File: src/rtl/rr_arbiter_16_pkg.sv
// Shared definitions for the 16-requester round-robin arbiter:
// state encoding, requester count and owner index width.
package rr_arbiter_16_pkg;

  localparam int NUM_REQ = 16;
  localparam int IDX_W   = 4;

  typedef enum logic {
    ST_IDLE  = 1'b0,
    ST_GRANT = 1'b1
  } state_t;

endpackage

File: src/rtl/rr_arbiter_16_decoder.sv
// 4-to-16 one-hot decoder with an enable; the output is all-zero when disabled.
module decoder_4x16 (
  input  logic [3:0]  inputs,
  input  logic        enabled,
  output logic [15:0] outputs
);

  // One-hot decode of the index, gated by enable
  always_comb begin
    outputs = 16'h0000;
    if (enabled) begin
      outputs[inputs] = 1'b1;
    end else begin
      outputs = 16'h0000;
    end
  end

endmodule

File: src/rtl/rr_arbiter_16.sv
// 16-requester round-robin arbiter with a bounded hold time per owner and
// a one-cycle grant latency; grant is decoded from registered state only.
module rr_arbiter_16
  import rr_arbiter_16_pkg::*;
#(
  parameter int HOLD_MAX = 8
) (
  input  logic               clk,
  input  logic               rst_n,
  input  logic               enabled,
  input  logic [NUM_REQ-1:0] requests,
  output logic [NUM_REQ-1:0] grant,
  output logic [IDX_W-1:0]   grant_idx,
  output logic               grant_valid
);

  localparam logic [IDX_W-1:0] HOLD_LAST = IDX_W'(HOLD_MAX - 1);

  state_t             r_state;
  logic [IDX_W-1:0]   r_idx;
  logic [IDX_W-1:0]   r_pointer;
  logic [IDX_W-1:0]   r_hold;

  logic [NUM_REQ-1:0] w_cand;
  logic               w_found;
  logic [IDX_W-1:0]   w_win;
  logic [IDX_W-1:0]   w_pos;
  logic               w_valid;

  assign w_valid     = (r_state == ST_GRANT);
  assign grant_valid = w_valid;
  assign grant_idx   = r_idx;

  // Candidate set: the current owner is never its own successor
  always_comb begin
    w_cand = requests;
    if (r_state == ST_GRANT) begin
      w_cand = requests & ~(16'h0001 << r_idx);
    end else begin
      w_cand = requests;
    end
  end

  // Round-robin search starting just after the last owner, wrapping onto it
  always_comb begin
    w_found = 1'b0;
    w_win   = r_pointer;
    w_pos   = r_pointer;
    for (int i = 0; i < NUM_REQ; i++) begin
      w_pos = r_pointer + IDX_W'(i) + 4'd1;
      if (!w_found && w_cand[w_pos]) begin
        w_found = 1'b1;
        w_win   = w_pos;
      end else begin
        w_found = w_found;
      end
    end
  end

  // Arbitration FSM: owner, last-owner pointer and hold counter
  always_ff @(posedge clk or negedge rst_n) begin
    if (!rst_n) begin
      r_state   <= ST_IDLE;
      r_idx     <= 4'd0;
      r_pointer <= 4'hF;
      r_hold    <= 4'd0;
    end else if (!enabled) begin
      r_state <= ST_IDLE;
      r_hold  <= 4'd0;
    end else begin
      case (r_state)
        ST_IDLE: begin
          if (w_found) begin
            r_state   <= ST_GRANT;
            r_idx     <= w_win;
            r_pointer <= w_win;
            r_hold    <= 4'd0;
          end
        end
        ST_GRANT: begin
          if (requests[r_idx]) begin
            if ((r_hold == HOLD_LAST) && w_found) begin
              r_idx     <= w_win;
              r_pointer <= w_win;
              r_hold    <= 4'd0;
            end else if (r_hold != HOLD_LAST) begin
              r_hold <= r_hold + 4'd1;
            end
          end else if (w_found) begin
            // Hand over directly, no idle bubble
            r_idx     <= w_win;
            r_pointer <= w_win;
            r_hold    <= 4'd0;
          end else begin
            r_state <= ST_IDLE;
            r_hold  <= 4'd0;
          end
        end
        default: begin
          r_state <= ST_IDLE;
          r_hold  <= 4'd0;
        end
      endcase
    end
  end

  decoder_4x16 u_decoder (
    .inputs  (r_idx),
    .enabled (w_valid),
    .outputs (grant)
  );

endmodule

File: config.mk
export PLATFORM = ihp-sg13g2
export DESIGN_NAME = rr_arbiter_16
export DESIGN_NICKNAME = d
export VERILOG_FILES = /design/src/rtl/rr_arbiter_16_pkg.sv /design/src/rtl/rr_arbiter_16_decoder.sv /design/src/rtl/rr_arbiter_16.sv
export SDC_FILE = /design/constraint.sdc
export NUM_CORES = 1
export LEC_CHECK = 0
export BUFFER_PORTS_ARGS = -buffer_cell sg13g2_buf_2
export CORE_ASPECT_RATIO = 1.1
export CORE_UTILIZATION = 40
export DETAILED_ROUTE_END_ITERATION = 8
export PLACE_DENSITY_LB_ADDON = 0.3
export SETUP_SLACK_MARGIN = 0.1
export SYNTH_ARGS = -nofsm -noshare
export SYNTH_HDL_FRONTEND = slang
export SYNTH_SLANG_ARGS = --single-unit
File: constraint.sdc
create_clock -name clk -period 2.4 [get_ports clk]
set_input_delay 0.12 -clock clk [delete_from_list [all_inputs] [get_ports clk]]
set_output_delay 0.12 -clock clk [all_outputs]
set_load 0.02 [all_outputs]
==> summary.txt, run 1 <==
Run status
  • Status: finished, violations left
  • Failing checks: setup timing

Logic synthesis
  • Yosys reg bits: 13
  • Yosys cell types: 37
  • Mapped Area: 8417 sq um
  • Ys Warns: 1
  • Seq/Total Area, Yosys: under 10%
  • Largest area contributor in the netlist: mux4_1
  • Mapped Nets: between 700 and 800
  • Avg Cell Area, Syn: 12.16 sq um
  • Ys flop type: dfrbpq_1
  • Mapped Cells: a little under 700
  • Largest cells by area after synthesis: mux4_1 12%, o21ai_1 8.1%, dfrbpq_1 7.6%
  • Post-synth top area share: between 10% and 20%

Setup path
  • Crit Reg-Reg Endpoint: r_pointer[2]$_DFFE_PN1P_
  • Crit path launch type: flop
  • Endpoint class of the critical path: flop
  • Reg2Reg Depth: 17
  • R2R Path Start: grant_valid$_DFF_PN0_
  • CP endpoint: r_pointer[2]$_DFFE_PN1P_
  • WP data arrival: roughly 2400 ps
  • Worst reg2reg setup slack: -20 ps
  • Kind of critical path: reg2reg
  • CP startpoint: grant_valid$_DFF_PN0_
  • CP max FO: 5
  • Worst EP required: around 2400 ps

Die
  • Io pins: 40
  • Core area: 20,310 sq um
  • Tapcell Cnt: 0
  • Initial Utilization: between 40% and 50%
  • Die H: 187.1 um
  • Die area: roughly 32,000 sq um
  • Row count: 39
  • Die X: around 170 um

Detailed routing
  • Residual DRC: 0
  • Routed WL: between 20 and 30 mm
  • Via density: around 7
  • WL Metal2: ~12 mm
  • Initial DRC Count: ~730
  • Wire length per cell: just over 30 um
  • Total number of vias: 6,630
  • Wire length on Metal3: 12.19 mm
  • WL Metal4: between 3 and 4 mm
  • DRT antenna net count: 0
  • Drt pass-1 iters: 4

Finish
  • Post-Layout Cell Count: ~930
  • Leading cell type in the layout, fill and taps excluded: buf_1
  • Most frequent cells in the layout: 206 x buf_1, 88 x buf_2, 75 x o21ai_1
  • Layout Nets: 954
  • Synth-to-Final Area Change: 24.16%
  • ANT cells: 0
  • Share of cells above drive strength 1: approximately 17%

Timing
  • Post-route setup TNS: -33.41 ps
  • Clock Skews: roughly 1.7 ps
  • RSZ-0062 raised after global routing: true
  • Highest clock rate: 0.4128 GHz
  • Fin crit period: 2422 ps
  • Part of the cycle the worst path needs: 100.9%
  • Rel. slew slack: roughly 90%
  • Worst slew pin tran: ~280 ps
  • Final WS setup: -22.36 ps
  • Final hold vios: 0
  • Max-fanout violation count: 0
  • Final Max Tran Viols: 0
  • Final setup viols: 2

GRT
  • First-pass GRT wire length: roughly 42 mm
  • Grt total ovfl: 0
  • Largest net degree at the start of global routing: 9
  • Gr usage total: ~11%
  • Number of global-route vias before repair: approximately 6,100
  • Initial antenna violation count: 0

Clock tree
  • Skew-Pair Late Insertion Delay: approximately 130 ps
  • Hold buffer count at CTS: 0
  • H-tree depth: 1
  • Clock slew at reported path FFs: approximately 30 ps
  • Number of buffers created by CTS: 3
  • Clk sinks: 13
  • TritonCTS clock tree: done
  • Max Root-Sink Buffers: 2
  • Root Driver: buf_8

Job
  • Maxcap violations: 0

Placed design
  • Final RePlAce weighted congestion: 0.6088
  • Cells after DPL: just under 900
  • IO Port Bufs: 39
  • Dpl hpwl: 23.61 mm

Worst hold path
  • Worst Hold Class: in2reg
registers in the layout, summed over array words and instances (netlist names):
name	count
grant_idx	4
grant_valid	1
r_hold	4
r_pointer	4
layer usage:
layer	up-vias	GRT usage [%]	part of all wire, %
Metal5	-	0	0.24
Metal4	14	1.863	14
Metal3	525	16.75	43
Metal2	3051	29.19	43
Metal1	3040	-	-
worst min path at each step:
| stage | from | to | cells past startpoint |
|---|---|---|---|
| after floorplan | enabled | grant_valid$_DFF_PN0_ | 2 |
| after global placement | r_hold[3]$_DFFE_PN0P_ | r_hold[3]$_DFFE_PN0P_ | 1 |
| after detailed placement | r_hold[3]$_DFFE_PN0P_ | r_hold[3]$_DFFE_PN0P_ | 1 |
| after CTS | enabled | grant_valid$_DFF_PN0_ | 3 |
| after global routing | enabled | grant_valid$_DFF_PN0_ | 3 |
| final | enabled | grant_valid$_DFF_PN0_ | 3 |
worst max-delay path: stages (launching register included):
cell and delay [ps]:
dfrbpq_2 230, nand3b_1 140, buf_8 120, buf_16 70, buf_4 70, o21ai_1 120, o21ai_1 110, buf_4 120
a221oi_1 230, nand2_2 110, nor3_2 120, buf_2 120, buf_2 90, nand4_1 140, o21ai_1 140, a221oi_1 100
a21o_1 150, mux2_1 120
layout make-up:
class / instances / area, sq um
inverter: 27 / 152.4
timing repair buffer: 325 / 2938
multi-input combinational: 565 / 6639
fill: 1258 / 9858
clock buffer: 3 / 70.76
clock inverter: 1 / 5.443
sequential: 13 / 645.9
through the flow:
step	util (%)	cell area [sq um]	hold WS, ps	setup slack, ps
floorplan	-	8419	204.6	105.2
global placement	48.05	9758	284.8	-118.6
finish	51.46	10450	183.4	-22.36
CTS	50.66	10290	182.2	62.98
global route	51.46	10450	191.3	-146.1
detailed placement	48.05	9758	282.1	-91.21
cells in the mapped netlist (all sizes together) (18+ instances only):
cell type and n:
inv 27, a221oi 29, nor2b 30, buf 87, a22oi 34, and2 38, mux4 26, nand2 44
nand4 23, a21oi 26, o21ai 75, nor2 56, or2 18, mux2 25, nand3 33
kinds of logic after synthesis:
kind of cell	after synthesis	share of synthesized area [%]
compound gates	176	22.15
buf+inv	114	14.42
flops	13	7.567
simple gates	322	35.94
mux	51	17.16
xor+xnor	16	2.760
what timing repair did:
item                       CTS  global route
pin swaps                   37            24
setup buffers               34            12
setup endpoints to repair   13            13
hold endpoints to repair     0             0
resized for setup           35            12
Power of run 1 is not shown: default switching activity piles up to over one toggle a cycle in this logic, so the estimate is an artifact.
==> run 2, diff against run 1 <==
- CELL_PAD_IN_SITES_DETAIL_PLACEMENT: unset -> 0
- CELL_PAD_IN_SITES_GLOBAL_PLACEMENT: unset -> 1
- SETUP_SLACK_MARGIN: 0.1 -> unset
==> summary.txt, run 2 (same netlist as run 1, synthesis figures left out) <==
Run status
  • Status: finished, violations left
  • Failing checks: setup timing

Timing
  • Part of the cycle the worst path needs: 103.0% (+2.1 points)
  • Final Max Tran Viols: 0 (unchanged)
  • Rel. slew slack: 89.05% (+0.41 points)
  • RSZ-0062 raised after global routing: true
  • Final setup viols: 8 (+6)
  • Worst slew pin tran: 274.7 ps (-10.31 ps)
  • Max-fanout violation count: 0 (unchanged)
  • Clock Skews: 0.7618 ps (-0.9042 ps)
  • Fin crit period: 2472 ps (+49.64 ps)
  • Final hold slack: 182.2 ps (-1.294 ps)
  • Highest clock rate: 0.4045 GHz (-2.0%)
  • Final hold vios: 0 (unchanged)
  • Final WS setup: -71.99 ps (-49.64 ps)

Detailed routing
  • Via density: 7.293 (+2.7%)
  • WL Metal2: 12.73 mm (+3.5%)
  • DRT antenna net count: 0 (unchanged)
  • Residual DRC: 0 (unchanged)
  • Initial DRC Count: 763 (+5.2%)
  • Drt pass-1 iters: 5 (+1)
  • Total number of vias: 6,644 (+0.21%)
  • WL Metal4: 4.121 mm (+5.4%)
  • Wire length on Metal3: 12.26 mm (+0.61%)
  • Wire length per cell: 32.04 um (+5.2%)
  • Routed WL: 29.19 mm (+2.6%)

Finish
  • Most frequent cells in the layout: 190 x buf_1, 85 x buf_2, 75 x o21ai_1
  • Fillers: 1,287 (+2.3%)
  • Layout Nets: 931 (-2.4%)
  • Share of cells above drive strength 1: 16.90% (+0.095 points)
  • Leading cell type in the layout, fill and taps excluded: buf_1
  • Finished Core Util: 50.29% (-1.2 points)
  • ANT cells: 0 (unchanged)
  • Post-Layout Cell Count: 911 (-2.5%)
  • Synth-to-Final Area Change: 21.34%

Die
  • Initial Utilization: 41.45% (unchanged)
  • Core area: 20,310 sq um (unchanged)
  • Io pins: 40 (unchanged)
  • Die H: 187.1 um (unchanged)
  • Die X: 173.3 um (unchanged)
  • Row count: 39 (unchanged)
  • Tapcell Cnt: 0 (unchanged)
  • Die area: 32,430 sq um (unchanged)

Clock tree
  • Number of buffers created by CTS: 3 (unchanged)
  • Skew-Pair Late Insertion Delay: 130 ps (about the same)
  • Max Root-Sink Buffers: 2 (unchanged)
  • Hold buffer count at CTS: 0 (unchanged)
  • TritonCTS clock tree: done
  • Root Driver: buf_8
  • H-tree depth: 1 (unchanged)
  • Clock slew at reported path FFs: 30 ps (about the same)
  • Clk sinks: 13 (unchanged)

Worst hold path
  • Worst hold endpoint: grant_valid$_DFF_PN0_
  • Worst Hold Class: in2reg
  • Hold Crit Start: enabled
  • Hold depth: 3 (unchanged)

Setup path
  • WP data arrival: 2480 ps (+50 ps)
  • Crit Reg-Reg Endpoint: grant_idx[1]$_DFFE_PN0P_
  • CP max FO: 7 (+2)
  • Kind of critical path: reg2reg
  • Endpoint class of the critical path: flop
  • Reg2Reg Depth: 15 (-2)
  • R2R Path Start: grant_idx[1]$_DFFE_PN0P_
  • Worst reg2reg setup slack: -70 ps (-50 ps)
  • Worst EP required: 2410 ps (about the same)
  • Crit path launch type: flop

Placed design
  • Dpl hpwl: 24.09 mm (+2.0%)
  • IO Port Bufs: 39 (unchanged)
  • Cells after DPL: 853 (-3.5%)
  • Final RePlAce weighted congestion: 0.5783 (-5.0%)

GRT
  • Largest net degree at the start of global routing: 9 (unchanged)
  • First-pass GRT wire length: 42.60 mm (+0.66%)
  • Grt total ovfl: 0 (unchanged)
  • Initial antenna violation count: 0 (unchanged)
  • Gr usage total: 11.58% (+0.13 points)
  • Number of global-route vias before repair: 5,993 (-1.3%)

Job
  • Maxcap violations: 0 (unchanged)
-- run 2: repair_timing --
action / 4_1_cts / 5_1_grt
setup buffers: 12 / 44
setup endpoints to repair: 12 / 13
resized for setup: 14 / 46
pin swaps: 9 / 54
-- run 2: per-layer routing --
| layer | up-vias | global-route usage [%] | part of all wire (%) |
|---|---|---|---|
| Metal1 | 3000 | - | - |
| Metal2 | 3055 | 29.51 | 44 |
| Metal3 | 577 | 17.14 | 42 |
| Metal4 | 12 | 1.632 | 14 |
| Metal5 | - | 0 | 0.27 |
-- run 2: through the flow --
| step | cell area [sq um] | TNS, ps | setup slack, ps |
|---|---|---|---|
| final | 10210 | -326.4 | -71.99 |
| after global routing | 10210 | -1639 | -160.0 |
| after CTS | 9653 | 0 | 1.296 |
| after detailed placement | 9460 | -888.2 | -150.9 |
| after global placement | 9460 | -788.6 | -139.1 |
| after floorplan | 8417 | 0 | 80.95 |
-- run 2: how the worst max path moves through the flow --
stage / startpoint / cells after the start / slack [ps] / end
after floorplan: grant_idx[3]$_DFFE_PN0P_ / 16 / 80 / r_pointer[1]$_DFFE_PN1P_
after global routing: grant_idx[0]$_DFFE_PN0P_ / 13 / -160 / grant_idx[1]$_DFFE_PN0P_
final: grant_idx[1]$_DFFE_PN0P_ / 15 / -70 / grant_idx[1]$_DFFE_PN0P_
after detailed placement: r_pointer[3]$_DFFE_PN1P_ / 13 / -150 / grant_idx[1]$_DFFE_PN0P_
after CTS: grant_idx[3]$_DFFE_PN0P_ / 15 / 1 / r_pointer[1]$_DFFE_PN1P_
after global placement: grant_valid$_DFF_PN0_ / 15 / -140 / r_pointer[1]$_DFFE_PN1P_
-- run 2: worst max-delay path: stages, from the launching register on --
cell      delay, ps
dfrbpq_2        220
nand2b_2        140
buf_4           110
buf_1            90
o21ai_1         200
a21oi_1         140
or4_1           260
or4_1           200
nor3_2          130
buf_2           130
and4_2          220
a221oi_1        100
nand4_1         130
buf_1           100
nand4_1         120
nand3b_1         70
-- run 2: layout make-up --
cell class | count | area (sq um) | area share, %
multi-input combinational | 565 | 6653 | 65.14
clock inverter | 1 | 5.443 | 0.05330
inverter | 27 | 152.4 | 1.492
clock buffer | 3 | 70.76 | 0.6928
sequential | 13 | 649.6 | 6.360
timing repair buffer | 302 | 2682 | 26.26
Power of run 2 is left out for the same reason.
==> run 3, diff against run 2 <==
- ABC_AREA: unset -> 1
- CORE_UTILIZATION: 40 -> 39
==> summary.txt, run 3 <==
Logic synthesis
  • Largest area contributor in the netlist: nand2_1
  • Post-synth top area share: 18.78% (+7.0 points)
  • Mapped Cells: 478 (-31%)
  • XOR/XNOR Fraction of Synth Area: 2.191% (-0.57 points)
  • Most common cell in the netlist: nand2_1
  • Seq/Total Area, Yosys: 13.73% (+6.2 points)
  • Mux contribution to synthesized area: 1.174% (-16 points)
  • Yosys reg bits: 13 (unchanged)
  • Yosys cell types: 30 (-19%)
  • Largest cells by area after synthesis: nand2_1 19%, nand3_1 19%, dfrbpq_1 14%
  • Commonest cells post-synth: 120 x nand2_1, 96 x nand3_1, 61 x inv_1
  • Compound-gate portion of the synthesized area: 10.32% (-12 points)
  • Mapped Nets: 497 (-30%)
  • Avg Cell Area, Syn: 9.702 sq um (-20%)
  • Largest family of logic cells by synthesized area: simple AND/OR/NAND/NOR gates
  • Ys flop type: dfrbpq_1
  • Ys Warns: 1 (unchanged)
  • Mapped Area: 4638 sq um (-45%)
  • Simple-Gate Fraction of Synth Area: 60.14% (+24 points)

Setup path
  • CP max FO: 7 (unchanged)
  • Crit path top cell by count: nand2_2
  • Crit path launch type: flop
  • Worst stage delay on the critical path: 210 ps (-50 ps)
  • Slowest cell on the critical path: dfrbpq_2
  • Endpoint class of the critical path: flop
  • Worst reg2reg setup slack: -120 ps (-50 ps)
  • Crit Reg-Reg Endpoint: grant_idx[0]$_DFFE_PN0P_
  • WP data arrival: 2560 ps (+80 ps)
  • Reg2Reg Depth: 27 (+12)
  • Worst EP required: 2440 ps (+30 ps)
  • R2R Path Start: grant_idx[1]$_DFFE_PN0P_
  • Kind of critical path: reg2reg

Finish
  • Synth-to-Final Area Change: 38.03%
  • Most frequent cells in the layout: 165 x buf_1, 96 x nand3_1, 90 x nand2_1
  • Leading cell type in the layout, fill and taps excluded: buf_1
  • Fillers: 741 (-42%)
  • ANT cells: 0 (unchanged)
  • Share of cells above drive strength 1: 23.29% (+6.4 points)
  • Layout Nets: 707 (-24%)
  • Finished Core Util: 56.32% (+6.0 points)

Placed design
  • IO Port Bufs: 39 (unchanged)
  • Final RePlAce weighted congestion: 0.5259 (-9.1%)
  • Dpl hpwl: 10.95 mm (-55%)

Job
  • Maxcap violations: 0 (unchanged)

GRT
  • Gr usage total: 8.594% (-3.0 points)
  • Number of global-route vias before repair: 3,643 (-39%)
  • Grt total ovfl: 0 (unchanged)
  • Largest net degree at the start of global routing: 9 (unchanged)
  • Initial antenna violation count: 0 (unchanged)
  • First-pass GRT wire length: 21.10 mm (-50%)

Detailed routing
  • Wire length on Metal3: 5.458 mm (-55%)
  • Total number of vias: 3,832 (-42%)
  • Via density: 5.578 (-24%)
  • DRT antenna net count: 0 (unchanged)
  • Routed WL: 13.16 mm (-55%)
  • Drt pass-1 iters: 5 (unchanged)
  • Initial DRC Count: 319 (-58%)
  • WL Metal4: 1.008 mm (-76%)
  • WL Metal2: 6.690 mm (-47%)
  • Wire length per cell: 19.15 um (-40%)
  • Residual DRC: 0 (unchanged)

Clock tree
  • Root Driver: buf_4
  • Skew-Pair Late Insertion Delay: 170 ps (+40 ps)
  • Number of buffers created by CTS: 3 (unchanged)
  • H-tree depth: 1 (unchanged)
  • TritonCTS clock tree: done
  • Max Root-Sink Buffers: 2 (unchanged)
  • Clock slew at reported path FFs: 50 ps (+20 ps)
  • Clk sinks: 13 (unchanged)

Timing
  • Final WS setup: -124.7 ps (-52.72 ps)
  • Max-fanout violation count: 0 (unchanged)
  • Final hold vios: 0 (unchanged)
  • Fin crit period: 2525 ps (+52.72 ps)
  • Rel. slew slack: 91.05% (+2.0 points)
  • RSZ-0062 raised after global routing: true
  • Highest clock rate: 0.3961 GHz (-2.1%)
  • Final setup viols: 13 (+5)
  • Part of the cycle the worst path needs: 105.2% (+2.2 points)
  • Clock Skews: 3.708 ps (+2.947 ps)
  • Worst slew pin tran: 224.3 ps (-50.31 ps)
  • Final Max Tran Viols: 0 (unchanged)

Die
  • Die X: 139.0 um (-20%)
  • Initial Utilization: 40.80% (-0.64 points)
  • Row count: 29 (-26%)
  • Tapcell Cnt: 0 (unchanged)
  • Die area: 20,760 sq um (-36%)
  • Core area: 11,370 sq um (-44%)
  • Io pins: 40 (unchanged)
  • Die H: 149.4 um (-20%)

Worst hold path
  • Worst Hold Class: in2async

Run status
  • Status: finished, violations left
  • Failing checks: setup timing
## run 3: cell types whose count changed in the layout (fill, tap and decap cells not counted), sizes merged, moves of 32 or more
cell	previous run	this run
and2	38	6
buf	305	218
inv	28	73
nand2	44	146
nand3	33	96
o21ai	75	6
## run 3: metrics by stage
step / setup WS [ps] / instance area (sq um) / hold slack, ps / cells / TNS (ps)
after floorplan: 27.21 / 4638 / 217.0 / 478 / 0
after global placement: -43.51 / 5802 / 266.8 / 634 / -102.1
after detailed placement: -111.7 / 5802 / 278.1 / 634 / -565.2
after CTS: -63.64 / 6196 / 163.1 / 676 / -551.7
after global routing: -328.1 / 6401 / 162.3 / 687 / -4102
final: -124.7 / 6401 / 162.2 / 687 / -1205
## run 3: cells by family after synthesis
| logic type | after synthesis |
|---|---|
| AOI/OAI and AO/OA | 49 |
| buffers and inverters | 82 |
| and+or+nand+nor | 324 |
| muxes | 3 |
| xor gates and xnor gates | 7 |
| DFF | 13 |
## run 3: how the worst max path moves through the flow
stage / start / endpoint / slack, ps / cells after the start
5_1_grt: grant_idx[1]$_DFFE_PN0P_ / grant_idx[0]$_DFFE_PN0P_ / -330 / 27
3_3_place_gp: grant_idx[1]$_DFFE_PN0P_ / grant_idx[3]$_DFFE_PN0P_ / -40 / 30
4_1_cts: grant_idx[1]$_DFFE_PN0P_ / grant_idx[3]$_DFFE_PN0P_ / -60 / 30
6_report: grant_idx[1]$_DFFE_PN0P_ / grant_idx[0]$_DFFE_PN0P_ / -120 / 27
3_5_place_dp: grant_idx[1]$_DFFE_PN0P_ / grant_idx[3]$_DFFE_PN0P_ / -110 / 28
2_1_floorplan: grant_idx[3]$_DFFE_PN0P_ / grant_idx[2]$_DFFE_PN0P_ / 30 / 27
## run 3: area by class of cell
class	count	area, sq um	share of cell area (%)
clock buffer	3	43.55	0.6803
clock inverter	1	5.443	0.08503
inverter	72	437.3	6.831
multi-input combinational	383	3571	55.78
sequential	13	644.1	10.06
timing repair buffer	215	1700	26.56
## run 3: routing by layer
layer / global-route usage [%] / vias up / part of all wire [%]
Metal1: - / 1974 / -
Metal2: 23.23 / 1677 / 51
Metal3: 12.60 / 181 / 41
Metal4: 0 / 0 / 7.7
Metal5: 0 / - / 0
## run 3: repair_timing
action / in CTS / in global routing
hold buffers: 0 / 0
resized for setup: 21 / 30
setup buffers: 38 / 12
endpoints found under the setup margin: 12 / 14
pin swaps: 15 / 13
## run 3: critical path, delay by kind of cell, from the launching register on
family,cells,cell delay (ps)
and+or+nand+nor,19,1520
buffers and inverters,6,430
DFF,1,210
AOI/OAI and AO/OA,2,210
Power of run 3 is left out for the same reason.
